===== config.mk =====
export PLATFORM = ihp-sg13g2
export DESIGN_NAME = sc_node_rr_arbiter
export DESIGN_NICKNAME = d
export VERILOG_FILES = /design/src/rtl/sc_node_rr_arbiter.sv
export SDC_FILE = /design/constraint.sdc
export NUM_CORES = 1
export LEC_CHECK = 0
export BUFFER_PORTS_ARGS = -buffer_cell sg13g2_buf_2
export CAP_MARGIN = 20
export CORE_AREA = 22 22 504 507
export CTS_CLUSTER_SIZE = 5
export DETAILED_ROUTE_END_ITERATION = 8
export DIE_AREA = 0 0 526 529
export PLACE_DENSITY_LB_ADDON = 0.08
export SETUP_SLACK_MARGIN = 0.02
export SLEW_MARGIN = 20
export SYNTH_ARGS = -nofsm -noshare
export SYNTH_HDL_FRONTEND = slang
export SYNTH_SLANG_ARGS = --single-unit

===== constraint.sdc =====
create_clock -name sc_aclk -period 1.6 [get_ports sc_aclk]
set_clock_uncertainty 0.15 [all_clocks]
set_input_delay 0.32 -clock sc_aclk [delete_from_list [all_inputs] [get_ports sc_aclk]]
set_output_delay 0.32 -clock sc_aclk [all_outputs]
set_load 0.01 [all_outputs]

===== src/rtl/sc_node_rr_arbiter.sv =====
// Round-robin arbiter that shares one SC node channel among NUM_SI requesters.
// A grant is held for a whole packet (or one beat) and beats leave through one output register.
module sc_node_rr_arbiter #(
    parameter  int NUM_SI   = 4,
    parameter  int PAYLD_W  = 304,
    parameter  int INFO_W   = 1,
    parameter  int LAST_BIT = 0,
    parameter  int PKT_MODE = 1,
    localparam int GW       = $clog2(NUM_SI)
) (
    input  logic                        sc_aclk,
    input  logic                        sc_aresetn,
    input  logic [NUM_SI-1:0]           s_sc_req,
    input  logic [NUM_SI-1:0]           s_sc_send,
    output logic [NUM_SI-1:0]           s_sc_recv,
    input  logic [NUM_SI*INFO_W-1:0]    s_sc_info,
    input  logic [NUM_SI*PAYLD_W-1:0]   s_sc_payld,
    output logic                        m_sc_req,
    output logic                        m_sc_send,
    input  logic                        m_sc_recv,
    output logic [INFO_W-1:0]           m_sc_info,
    output logic [PAYLD_W-1:0]          m_sc_payld,
    output logic                        grant_valid,
    output logic [GW-1:0]               grant_id
);

    // Handshake: a beat moves on a link in every cycle where send and recv are both high.
    typedef enum logic {
        ST_IDLE = 1'b0,
        ST_BUSY = 1'b1
    } state_e;

    state_e              state_q, state_d;
    logic [GW-1:0]       rr_ptr_q, rr_ptr_d;
    logic [GW-1:0]       grant_id_q, grant_id_d;
    logic                out_valid_q, out_valid_d;
    logic [PAYLD_W-1:0]  payld_q, payld_d;
    logic [INFO_W-1:0]   info_q, info_d;

    logic                pick_found;
    logic [GW-1:0]       pick_id;
    logic [GW:0]         scan_sum;
    logic [GW-1:0]       scan_idx;
    logic                g_send;
    logic [PAYLD_W-1:0]  g_payld;
    logic [INFO_W-1:0]   g_info;
    logic                g_recv;
    logic                g_accept;
    logic                g_end;

    // First requesting index at or after rr_ptr, wrapping at NUM_SI.
    always_comb begin
        pick_found = 1'b0;
        pick_id    = '0;
        scan_sum   = '0;
        scan_idx   = '0;
        for (int k = 0; k < NUM_SI; k++) begin
            scan_sum = {1'b0, rr_ptr_q} + (GW+1)'(k);
            if (scan_sum >= (GW+1)'(NUM_SI)) begin
                scan_sum = scan_sum - (GW+1)'(NUM_SI);
            end
            scan_idx = scan_sum[GW-1:0];
            if (!pick_found && s_sc_req[scan_idx]) begin
                pick_found = 1'b1;
                pick_id    = scan_idx;
            end
        end
    end

    always_comb begin
        g_send  = 1'b0;
        g_payld = '0;
        g_info  = '0;
        for (int i = 0; i < NUM_SI; i++) begin
            if (GW'(i) == grant_id_q) begin
                g_send  = s_sc_send[i];
                g_payld = s_sc_payld[i*PAYLD_W +: PAYLD_W];
                g_info  = s_sc_info[i*INFO_W +: INFO_W];
            end
        end
    end

    // Accept is combinational from m_sc_recv so a full register can unload and reload in one cycle.
    assign g_recv    = (state_q == ST_BUSY) && (!out_valid_q || m_sc_recv);
    assign g_accept  = g_send && g_recv;
    assign g_end     = (PKT_MODE == 0) || g_payld[LAST_BIT];
    assign s_sc_recv = g_recv ? (NUM_SI'(1) << grant_id_q) : '0;

    always_comb begin
        state_d    = state_q;
        rr_ptr_d   = rr_ptr_q;
        grant_id_d = grant_id_q;
        case (state_q)
            ST_IDLE: begin
                if (pick_found) begin
                    state_d    = ST_BUSY;
                    grant_id_d = pick_id;
                end
            end
            ST_BUSY: begin
                if (g_accept && g_end) begin
                    state_d  = ST_IDLE;
                    rr_ptr_d = (grant_id_q == GW'(NUM_SI-1)) ? '0 : grant_id_q + 1'b1;
                end
            end
            default: state_d = ST_IDLE;
        endcase
    end

    always_comb begin
        out_valid_d = out_valid_q;
        payld_d     = payld_q;
        info_d      = info_q;
        if (g_accept) begin
            out_valid_d = 1'b1;
            payld_d     = g_payld;
            info_d      = g_info;
        end else if (m_sc_recv) begin
            out_valid_d = 1'b0;
        end
    end

    always_ff @(posedge sc_aclk or negedge sc_aresetn) begin
        if (!sc_aresetn) begin
            state_q     <= ST_IDLE;
            rr_ptr_q    <= '0;
            grant_id_q  <= '0;
            out_valid_q <= 1'b0;
            payld_q     <= '0;
            info_q      <= '0;
        end else begin
            state_q     <= state_d;
            rr_ptr_q    <= rr_ptr_d;
            grant_id_q  <= grant_id_d;
            out_valid_q <= out_valid_d;
            payld_q     <= payld_d;
            info_q      <= info_d;
        end
    end

    assign grant_valid = (state_q == ST_BUSY);
    assign grant_id    = grant_id_q;
    assign m_sc_send   = out_valid_q;
    assign m_sc_req    = out_valid_q || grant_valid;
    assign m_sc_payld  = payld_q;
    assign m_sc_info   = info_q;

endmodule


* Word level (Yosys, flattened, before mapping) *
Cells that the tools add are included.

word-level totals
  output and inout bits = 314
  bits of input ports = 1231
  flip-flop bits (word level) = 311

operators by class
  shifts and indexed selects = 1
  reduce and logical (&&, ||, !) cells = 16
  muxes and demuxes = 39
  $add $sub $neg = 8
  equal/unequal tests = 4
  $lt $le $gt $ge = 8
  bitwise logic cells = 1

operators by type and width
  kind                                                                                 count
  304-bit two-way mux                                                                  4
  1-bit two-way mux                                                                    20
  2-bit two-way mux                                                                    9
  2-bit by 3-bit < comparator with 1-bit output, second input constant                 4
  3-bit greater-or-equal comparator, second input constant                             3
  1-bit binary-select mux with 2-bit select                                            4
  2-bit by 1-bit subtractor with 2-bit output, second input constant                   4
  2-bit by 2-bit adder with 3-bit output, second input constant                        2
  1-bit logical AND                                                                    6
  2-bit equality test, first input constant                                            2
  1-bit zero test                                                                      4
  4-bit two-way mux                                                                    1
  2-bit AND reduction                                                                  2
  1-bit by 2-bit << shifter with 4-bit output, first input constant                    1
  2-bit by 1-bit adder with 3-bit output, second input constant                        1
  2-bit by 3-bit greater-or-equal comparator with 1-bit output, second input constant  1
  2-bit by 1-bit adder with 2-bit output, second input constant                        1
  1-bit by 2-bit equality test with 1-bit output, first input constant                 1
  2-bit equality test, second input constant                                           1
  2-bit zero test                                                                      1
  1-bit logical OR                                                                     2
  1-bit one-hot mux with 2 select lines                                                1
  2-bit nonzero test                                                                   1
  1-bit inverter                                                                       1

* Longest topological paths before layout *
Gate-level depths: netlist (run 1).

  depth after elaboration = 16
  depth in mapped cells = 7
  mapped depth without buffers = 4

* Worst setup path before layout (run 1) *
No wires, ideal clock.

  path kind = reg-to-output
  start point = register grant_id_q[1], in the netlist grant_id[1]
  end point = output port s_sc_recv[2]
  path buffers = 4
  arrival time = 0.876 ns
  path slack = 0.254 ns
  stages on the path, launching flop included = 7
  required time = 1.130 ns
  cells stage by stage = dfrbpq_1 > buf_2 > buf_8 > buf_4 > buf_4 > inv_1 > nor3_1

between the ends
  cells in the longest elaborated chain, start to end = 2

ends and longest elaborated chain
  what                                         RTL line  text
  start, declared                              35        logic [GW-1:0] grant_id_q, grant_id_d;
  start signal, assigned                       134       grant_id_q <= grant_id_d;
  1-bit by 2-bit << shifter with 4-bit output  87        assign s_sc_recv = g_recv ? (NUM_SI'(1) << grant_id_q) : '0;
  4-bit two-way mux                            87
  end, declared                                15        output logic [NUM_SI-1:0] s_sc_recv,

Every way passes these cells.

* Final worst setup path (run 1) *
  start point = register grant_id_q[0], in the netlist grant_id[0]
  end point = register payld_q[65], in the netlist m_sc_payld[65]

between the ends
  cells in the longest elaborated chain, start to end = 6
  elaborated cells between the ends (all ways) = 13
  those cells by class = eq/ne (3); mux (8); reduce/logical (2)

ends and longest elaborated chain
  what                            RTL line  text
  2-bit zero test                 75        if (GW'(i) == grant_id_q) begin
  1-bit two-way mux (4 in a row)  75
  1-bit logical AND               85        assign g_accept = g_send && g_recv;
  end signal, assigned            136       payld_q <= payld_d;
  end, declared                   37        logic [PAYLD_W-1:0] payld_q, payld_d;

Parallel ways exist; a longest one is shown, timed or not.
A chain may end at the register's enable or synchronous reset.

==> results.md, run 1 <==
- The run finished, with violations left.
- The final reports fail on max-fanout violations, negative setup slack.
- The clock slew at the register clock pins of the worst setup and hold paths is around 20 ps.
- The peak ir drop on the vdd network is around 8.3 mV.
- Broken down by cell family, the worst path's largest delay share belongs to buffers and inverters.
- The signal on the critical path passes through mux4_1 -> nand3_1 -> buf_8 -> buf_16 -> buf_16 -> buf_16 -> buf_16 -> mux2_1.
- The shortest period the worst path allows is about 1700 ps.
- Relative to the synthesized area, the layout overhead comes to 64.3%.
- Summed over all nets, wire length on Metal3 after detailed routing comes to about 110 mm.
- In this run the worst hold path is classified as reg2reg.
- Before antenna repair, the detailed router went through 5 iterations.
- The maximum fanout count along the critical path is 8.
- The number of synthesis warnings is 1.
- The clock tree from TritonCTS is built.
- The Metal4 global-route usage is 0.261%.
- From left edge to right edge, the die measures roughly 530 um.
- The longest clock path from root to sink contains 3 buffers.
- Metal2 is the most crowded layer.
- The Metal3 capacity usage during global routing is about 18%.
- The number of DRC violations after detailed-routing iteration 0 is ~800.
- The maximum number of pins on one net before global-route repair is 17.
- Sequential cells burn between 20% and 30% of the power.
- The total grt overflow is 0.
- The path type of the worst setup path is reg2reg.
- The highest-delay cell along the critical path is sg13g2_mux4_1.
- In the final routing, the length of wire on Metal2 measures around 91 mm.
- The fmax is ~600 MHz.
- The post-synthesis sequential element count is 311.
- Of the total power, combinational logic draws a little over half.
- The capturing element type of the critical path is a flop.
- The count of nets left with antenna violations once routing finished came out at 0.
- The die boundary height is roughly 530 um.
- After synthesis, flip-flops and latches occupy roughly 43% of the total area.
- Setup violations remaining at the end of the flow were counted as 85.
- The total track usage is a little under a tenth.
- In the synthesized netlist the dominant register cell turns out to be sg13g2_dfrbpq_1.
- The total buffers and inverters traversed by the critical path is 5.
- The number of different library cells in the post-synthesis netlist is 25.
- The number of clock buffers added by TritonCTS is 80.
- The tree built by TritonCTS fans out to 311 sinks.
- After layout, the design draws a total of 59.9 mW.
- The tool flagged a number of max-cap violations equal to 0.
- After detailed routing, the average wire length per cell comes to about 70 um.
- The number of nets in the synthesized netlist is between 2000 and 2500.
- Setup repair after global routing could not meet its margin everywhere.
- After detailed routing, the number of vias per cell comes to about 6.2.
- The final standard cell count with taps included and fillers excluded is approximately 3000.
- On the worst path, the slowest cell contributes a delay of 360 ps.
- The final weighted congestion in routability-driven placement is 0.722.
- The cell area after placement is approximately 51000 um2.
- The Metal2 usage is 18.6%.
- The max-slew violation count is 0.
- The post-layout net count is 4154.
- The tap cell count is 0.
- Power spread over the standard cell area amounts to slightly above 1000 nW/um2.
- The library cell used most frequently in the layout, excluding fill and tap cells, is sg13g2_buf_2.
- The top-level port count is approximately 1500.
- Wire segments on Metal4 add up to roughly 2.6 mm in the final route.
- The number of placed instances with taps included is between 2000 and 3000.
- In this run the clock root is driven by a sg13g2_buf_16.
- The worst pin sits at a relative slew slack of about 87%.
- Once detailed placement completed, the half-perimeter wirelength came to approximately 190 mm.
- Fill cells in the final layout number 15862.
- The number of global-route vias before repair is about 21000.
- Once layout is done, the placed cells without fillers occupy between 50000 and 60000 um2.
- The via count of the routed design is about 18000.
- The most repeated library cell on the critical path is sg13g2_buf_16.
- In the layout the commonest cells are sg13g2_buf_2, sg13g2_dfrbpq_1, sg13g2_mux2_1.
- In the routed design, unresolved DRC markers number 0.
- Wires add up to roughly 210 mm.
- The average footprint of a synthesized cell is ~32 um2.
- The area of the die is between 200000 and 300000 um2.
- The count of port buffers added during placement is roughly 1500.
- The H-tree was split into 4 levels.
- Summed over all nets, the switching power comes to approximately 16 mW.
- Per report_power, the clock group accounts for 17.6% of the total.
- The post-route netlist has about 64% of its cells at a drive strength greater than 1.
- Synthesis produced a netlist whose cell count is around 1100.
- The internal power consumption is around 43 mW.
- The worst path uses 104% of the clock period.
- In this run the core area contains approximately 130 standard-cell rows.
- For the worst-skew pair, the clock arrives at the later sink with an insertion delay of about 340 ps.
- Of the total power, the share spent switching nets is between 20% and 30%.
- STA classifies the critical path startpoint as a flop.
- The number of hold-slack violations in the final timing report is 0.
- The data arrival at the endpoint of the critical path is between 1500 and 2000 ps.
- The initial antenna violation count is 27.
- The transition time at the pin with the least slew margin is ~320 ps.
- The worst slack after detailed placement is -715 ps.
- The summed instance area of the synthesized netlist is about 35000 um2.
- The initial standard-cell utilization of the core is roughly 15%.
- For the worst setup path, the data required time is between 1500 and 2000 ps.
- The max-fanout violation count is 1.
- The post-layout worst setup margin is -62.6 ps.
- The final design utilization is approximately 25%.
- The wire length of the first global-routing pass is 261 mm.
- The core footprint is between 200000 and 250000 um2.
- For this design the static power due to leakage is 11500 nW.
-- tightest hold or removal path: cells and delay by family, from the launching register on --
family        cells  cell delay (ps)
flops             1              170
simple gates      2               80
-- metal layers --
layer   vias to the layer above  part of all wire [%]
Metal1                     8760                     -
Metal2                     8904                    44
Metal3                      303                    55
Metal4                       56                   1.2
Metal5                        -                  0.27
-- flip-flops by register name, summed over array words and instances (netlist names) --
register,cells
grant_valid,1
grant_id,2
m_sc_send,1
rr_ptr_q,2
m_sc_payld,304
m_sc_info,1
-- cell type report --
class | count | area (um2) | share of cell area (%)
multi-input combinational | 647 | 17600 | 30.6
sequential | 311 | 15200 | 26.5
antenna | 5 | 27.2 | 0.0473
clock buffer | 82 | 3700 | 6.42
clock inverter | 1 | 5.44 | 0.00946
timing repair buffer | 1876 | 21000 | 36.4
inverter | 7 | 38.1 | 0.0662
-- path summary, 6_finish.rpt --
check / from / endpoint / slack, ps / cells after the start
min in group asynchronous: sc_aresetn / m_sc_payld[52] / 270 / 3
worst min register to register: m_sc_payld[0] / m_sc_payld[0] / 140 / 2
worst min-delay path: m_sc_payld[0] / m_sc_payld[0] / 140 / 2
max in group asynchronous: sc_aresetn / m_sc_payld[176] / 590 / 5
worst max-delay path: grant_id[0] / m_sc_payld[65] / -60 / 8
worst max register to register: grant_id[0] / m_sc_payld[65] / -60 / 8
-- what timing repair did --
item	4_1_cts	5_1_grt
setup buffers	37	35
endpoints found under the hold margin	1	0
pin swaps	3	2
resized for setup	134	111
hold buffers	1	0
endpoints found under the setup margin	316	314
-- stage by stage --
stage	setup TNS, ps	hold WS (ps)
6_report	-3600	136
5_1_grt	-49340	41.6
4_1_cts	-34360	20.3
3_5_place_dp	-73590	130
3_3_place_gp	-53390	136
2_1_floorplan	0	141
-- synthesized netlist by cell type, types with 4 or more instances --
| cell | count | area share, % |
|---|---|---|
| sg13g2_dfrbpq_1 | 311 | 43 |
| sg13g2_buf_2 | 44 | 1.1 |
| sg13g2_buf_4 | 7 | 0.29 |
| sg13g2_buf_16 | 31 | 4.0 |
| sg13g2_mux4_1 | 306 | 33 |
| sg13g2_mux2_1 | 307 | 16 |
| sg13g2_buf_8 | 4 | 0.27 |
| sg13g2_nor2_1 | 6 | 0.12 |
| sg13g2_inv_1 | 7 | 0.11 |
| sg13g2_nand2_1 | 4 | 0.083 |
| sg13g2_buf_1 | 27 | 0.56 |
-- power groups by stage --
stage                     Sequential [mW]  Combinational (mW)  Clock [mW]
after floorplan                      18.2                17.0           0
after global placement               17.8                27.6           0
after detailed placement             17.8                27.5           0
after CTS                            17.8                29.9        10.7
after global routing                 18.1                33.2        11.1
final                                17.7                31.6        10.6
-- logic make-up after synthesis --
logic type                Yosys count  synth area share (%)
xor gates and xnor gates            1                0.0414
DFF                               311                  43.5
muxes                             613                  49.2
AOI/OAI and AO/OA                   9                 0.300
and+or+nand+nor                    24                 0.601
buffers and inverters             120                  6.38
(Power assumes the default switching activity.)
==> run 2: changes to the inputs <==
- CORE_AREA: 22 22 504 507 -> 18 18 514 517
- DIE_AREA: 0 0 526 529 -> 0 0 532 535
==> run 2 against run 1 <==
The run still ends with max-fanout violations, negative setup slack unresolved. Total power down 0.29%. Sequential share of layout area up 0.12 points. Fmax rose by 2.7%. First-iteration DRC count grew 31%. Utilization shrank 1.3 points. Sequential power about the same. Hold slack improved by 2.4 ps. Critical endpoint is now m_sc_payld[77].
==> results.md, run 2 (synthesis results as in run 1) <==
- The top-level port count is 1545 (unchanged).
- The power density normalized to cell area is 1040 nW/um2 (+0.17%).
- The number of fill cells is 16885 (+6.4%).
- The post-route DRC violation count is 0 (unchanged).
- The number of stages on the worst hold path was 2 (unchanged).
- The post-layout net count came to 4158 (+0.096%).
- The count of endpoints failing setup in the final report was 24 (-72%).
- The number of hold-slack violations in the final timing report is 0 (unchanged).
- The root buffer cell is sg13g2_buf_16.
- The fmax is 617 MHz (+2.7%).
- The wire length of the first global-routing pass is 267 mm (+2.3%).
- The most numerous cell type found on the critical path is sg13g2_buf_8.
- Traced cell by cell, the critical path runs through buf_8 -> buf_8 -> mux4_1 -> nand3_1 -> buf_8 -> buf_16 -> buf_16 -> buf_8 -> buf_8 -> buf_8 -> mux2_1.
- The number of levels the H-tree was split into is 4 (unchanged).
- The core footprint is 245000 um2 (+5.2%).
- The part of the power in registers was 29.7% (about the same).
- The total track usage is 9.36% (about the same).
- The maximum number of pins on one net before global-route repair came to 17 (unchanged).
- The site row count was 131 (+2.3%).
- The total grt overflow was 0 (unchanged).
- The type of the worst min-delay path is reg2reg.
- The initial antenna violation count is 36 (+33%).
- The shortest period the worst path allows is 1620 ps (-42.9 ps).
- The area of the die is 285000 um2 (+2.3%).
- The power spent charging and discharging nets was 16.5 mW (+0.34%).
- The total routed wirelength is 217 mm (+4.2%).
- The number of DRC violations after detailed-routing iteration 0 is 1060 (+31%).
- The most common library cell in the layout ignoring fill and taps is sg13g2_buf_2.
- The internal power consumption is 43.2 mW (-0.53%).
- The worst-case headroom to the max-slew limit was 88.3% (+1.1 points).
- The worst setup slack for register-to-register paths came to -20 ps (+40 ps).
- The max-fanout violation count came to 1 (unchanged).
- The required time at the worst-slack endpoint came to 1680 ps (about the same).
- TritonCTS built the clock tree.
- The data arrival at the endpoint of the critical path came to 1700 ps (-30 ps).
- The via count of the routed design is 18254 (+1.3%).
- Setup repair after global routing could not meet its margin everywhere.
- The number of flip-flops in the largest register is 304 (unchanged).
- The number of global-route vias before repair is 20800 (-0.44%).
- The wire length per cell is 74.0 um (+4.1%).
- The max-slew violation count is 0 (unchanged).
- The final reports fail on max-fanout violations, negative setup slack.
- The startpoint identified for the worst hold timing path is m_sc_payld[0].
- The destination of the worst hold path is m_sc_payld[0].
- The detailed-routing iteration count for the pre-antenna-repair pass is 5 (unchanged).
- The largest stage delay on the critical path is 210 ps (-150 ps).
- The top cell types in the final layout, fill and taps aside, are sg13g2_buf_2, sg13g2_mux2_1, sg13g2_dfrbpq_1.
- The reg-to-reg startpoint is grant_id[0].
- The count of antenna-violating nets left after detailed routing is 0 (unchanged).
- The HPWL after detailed placement was 195 mm (+4.2%).
- The total CTS buffers is 80 (unchanged).
- The die boundary height is 535 um (+1.1%).
- The number of cell instances on the worst register-to-register path was 11 (+3).
- The number of maximum-capacitance violations is 0 (unchanged).
- The initial standard-cell utilization of the core is 14.3% (-0.74 points).
- The share of layout cells above drive strength 1 was 64.2% (+0.083 points).
- The worst-case hold slack is 138 ps (+2.37 ps).
- The flow ran to the end, but the final reports show violations.
- The post-layout worst setup margin is -19.6 ps (+42.9 ps).
- The number of buffers on the longest clock path came to 3 (unchanged).
- The clock network latency to the later pin of the worst-skew pair is 350 ps (about the same).
- The chip width was 532 um (+1.1%).
- The count of port buffers added during placement was 1544 (unchanged).
- The clock share of power was 17.8% (+0.2 points).
- The leakage power is 12300 nW (+6.6%).
- The share of the cycle needed by the critical path after routing is 101% (-2.7 points).
- The peak ir drop on the vdd network is 8.92 mV (+7.1%).
- The transition time at the pin with the least slew margin is 294 ps (-27.7 ps).
- The clock slew at the register clock pins of the worst setup and hold paths is 20 ps (about the same).
- The switching fraction of total power is 27.7% (+0.17 points).
- The tap cell count is 0 (unchanged).
- The final weighted congestion in routability-driven placement came to 0.799 (+11%).
- STA classifies the critical path endpoint as a flop.
- The combinational group share of total power is 52.5% (-0.2 points).
- The path type of the worst setup path is reg2reg.
- In this run the critical register-to-register path is captured at m_sc_payld[77].
- The sum of negative setup slack is -157 ps (+3440 ps).
- The average via count per standard cell is 6.22 (+1.1%).
- The area added between synthesis and finish is 63.6%.
- The maximum fanout count along the critical path is 7 (-1).
- The largest individual stage delay along the critical path comes from the cell sg13g2_mux4_1.
- The type of origin of the critical path is a flop.
- The clock net sink count is 311 (unchanged).
==> run 2: metal layers <==
layer / wire, um / up-vias / global-route usage (%)
Metal3: 117000 / 324 / 18.1
Metal5: 689 / - / 0.00357
Metal1: - / 8774 / -
Metal2: 97000 / 9082 / 19.1
Metal4: 2670 / 74 / 0.226
==> run 2: critical path, delay by kind of cell, from the launching register on <==
| family | cells | cell delay (ps) |
|---|---|---|
| buffers and inverters | 8 | 700 |
| flip-flops | 1 | 200 |
| multiplexers | 2 | 340 |
| AND/OR/NAND/NOR | 1 | 110 |
==> run 2: cell type report <==
type	count	area [um2]	area share (%)
diodes	5	27.2	0.0475
clock buffers	82	3700	6.45
clock inverters	1	5.44	0.00950
inverters	7	39.9	0.0697
multi-input cells	647	17600	30.7
flip-flops and latches	311	15200	26.6
repair buffers	1880	20700	36.1
==> run 2: repair_timing <==
action | in CTS | in global routing
setup buffers | 34 | 44
hold buffers | 1 | 0
endpoints found under the setup margin | 285 | 298
hold endpoints to repair | 1 | 0
pin swaps | 3 | 4
gates resized for setup | 184 | 99
==> run 2: worst max-delay path by stage <==
stage / start / to / slack (ps) / depth (start not counted)
after floorplan: grant_id[1] / s_sc_recv[2] / 250 / 6
after global placement: grant_id[0] / m_sc_payld[296] / -300 / 6
after detailed placement: grant_id[0] / m_sc_payld[297] / -310 / 6
after CTS: grant_id[1] / s_sc_recv[2] / -140 / 7
after global routing: grant_id[1] / s_sc_recv[2] / -170 / 7
final: grant_id[0] / m_sc_payld[77] / -20 / 11
==> run 2: per-stage QoR <==
step / setup WS [ps] / std cells / power [mW] / utilization (%) / instance area, um2
detailed placement: -309 / 2768 / 45.0 / 20.4 / 50000
floorplan: 254 / 1078 / 35.2 / - / 35000
global placement: -296 / 2766 / 45.1 / 20.4 / 50000
global route: -173 / 2932 / 62.4 / 23.4 / 57300
CTS: -145 / 2886 / 58.5 / 22.7 / 55800
finish: -19.6 / 2933 / 59.7 / 23.4 / 57300
==> run 2: power groups by stage <==
stage               Sequential [mW]  Combinational (mW)  Clock (mW)
floorplan                      18.2                17.0           0
global placement               17.9                27.3           0
detailed placement             17.8                27.1           0
CTS                            17.8                29.9        10.8
global route                   18.1                33.1        11.2
finish                         17.7                31.3        10.6
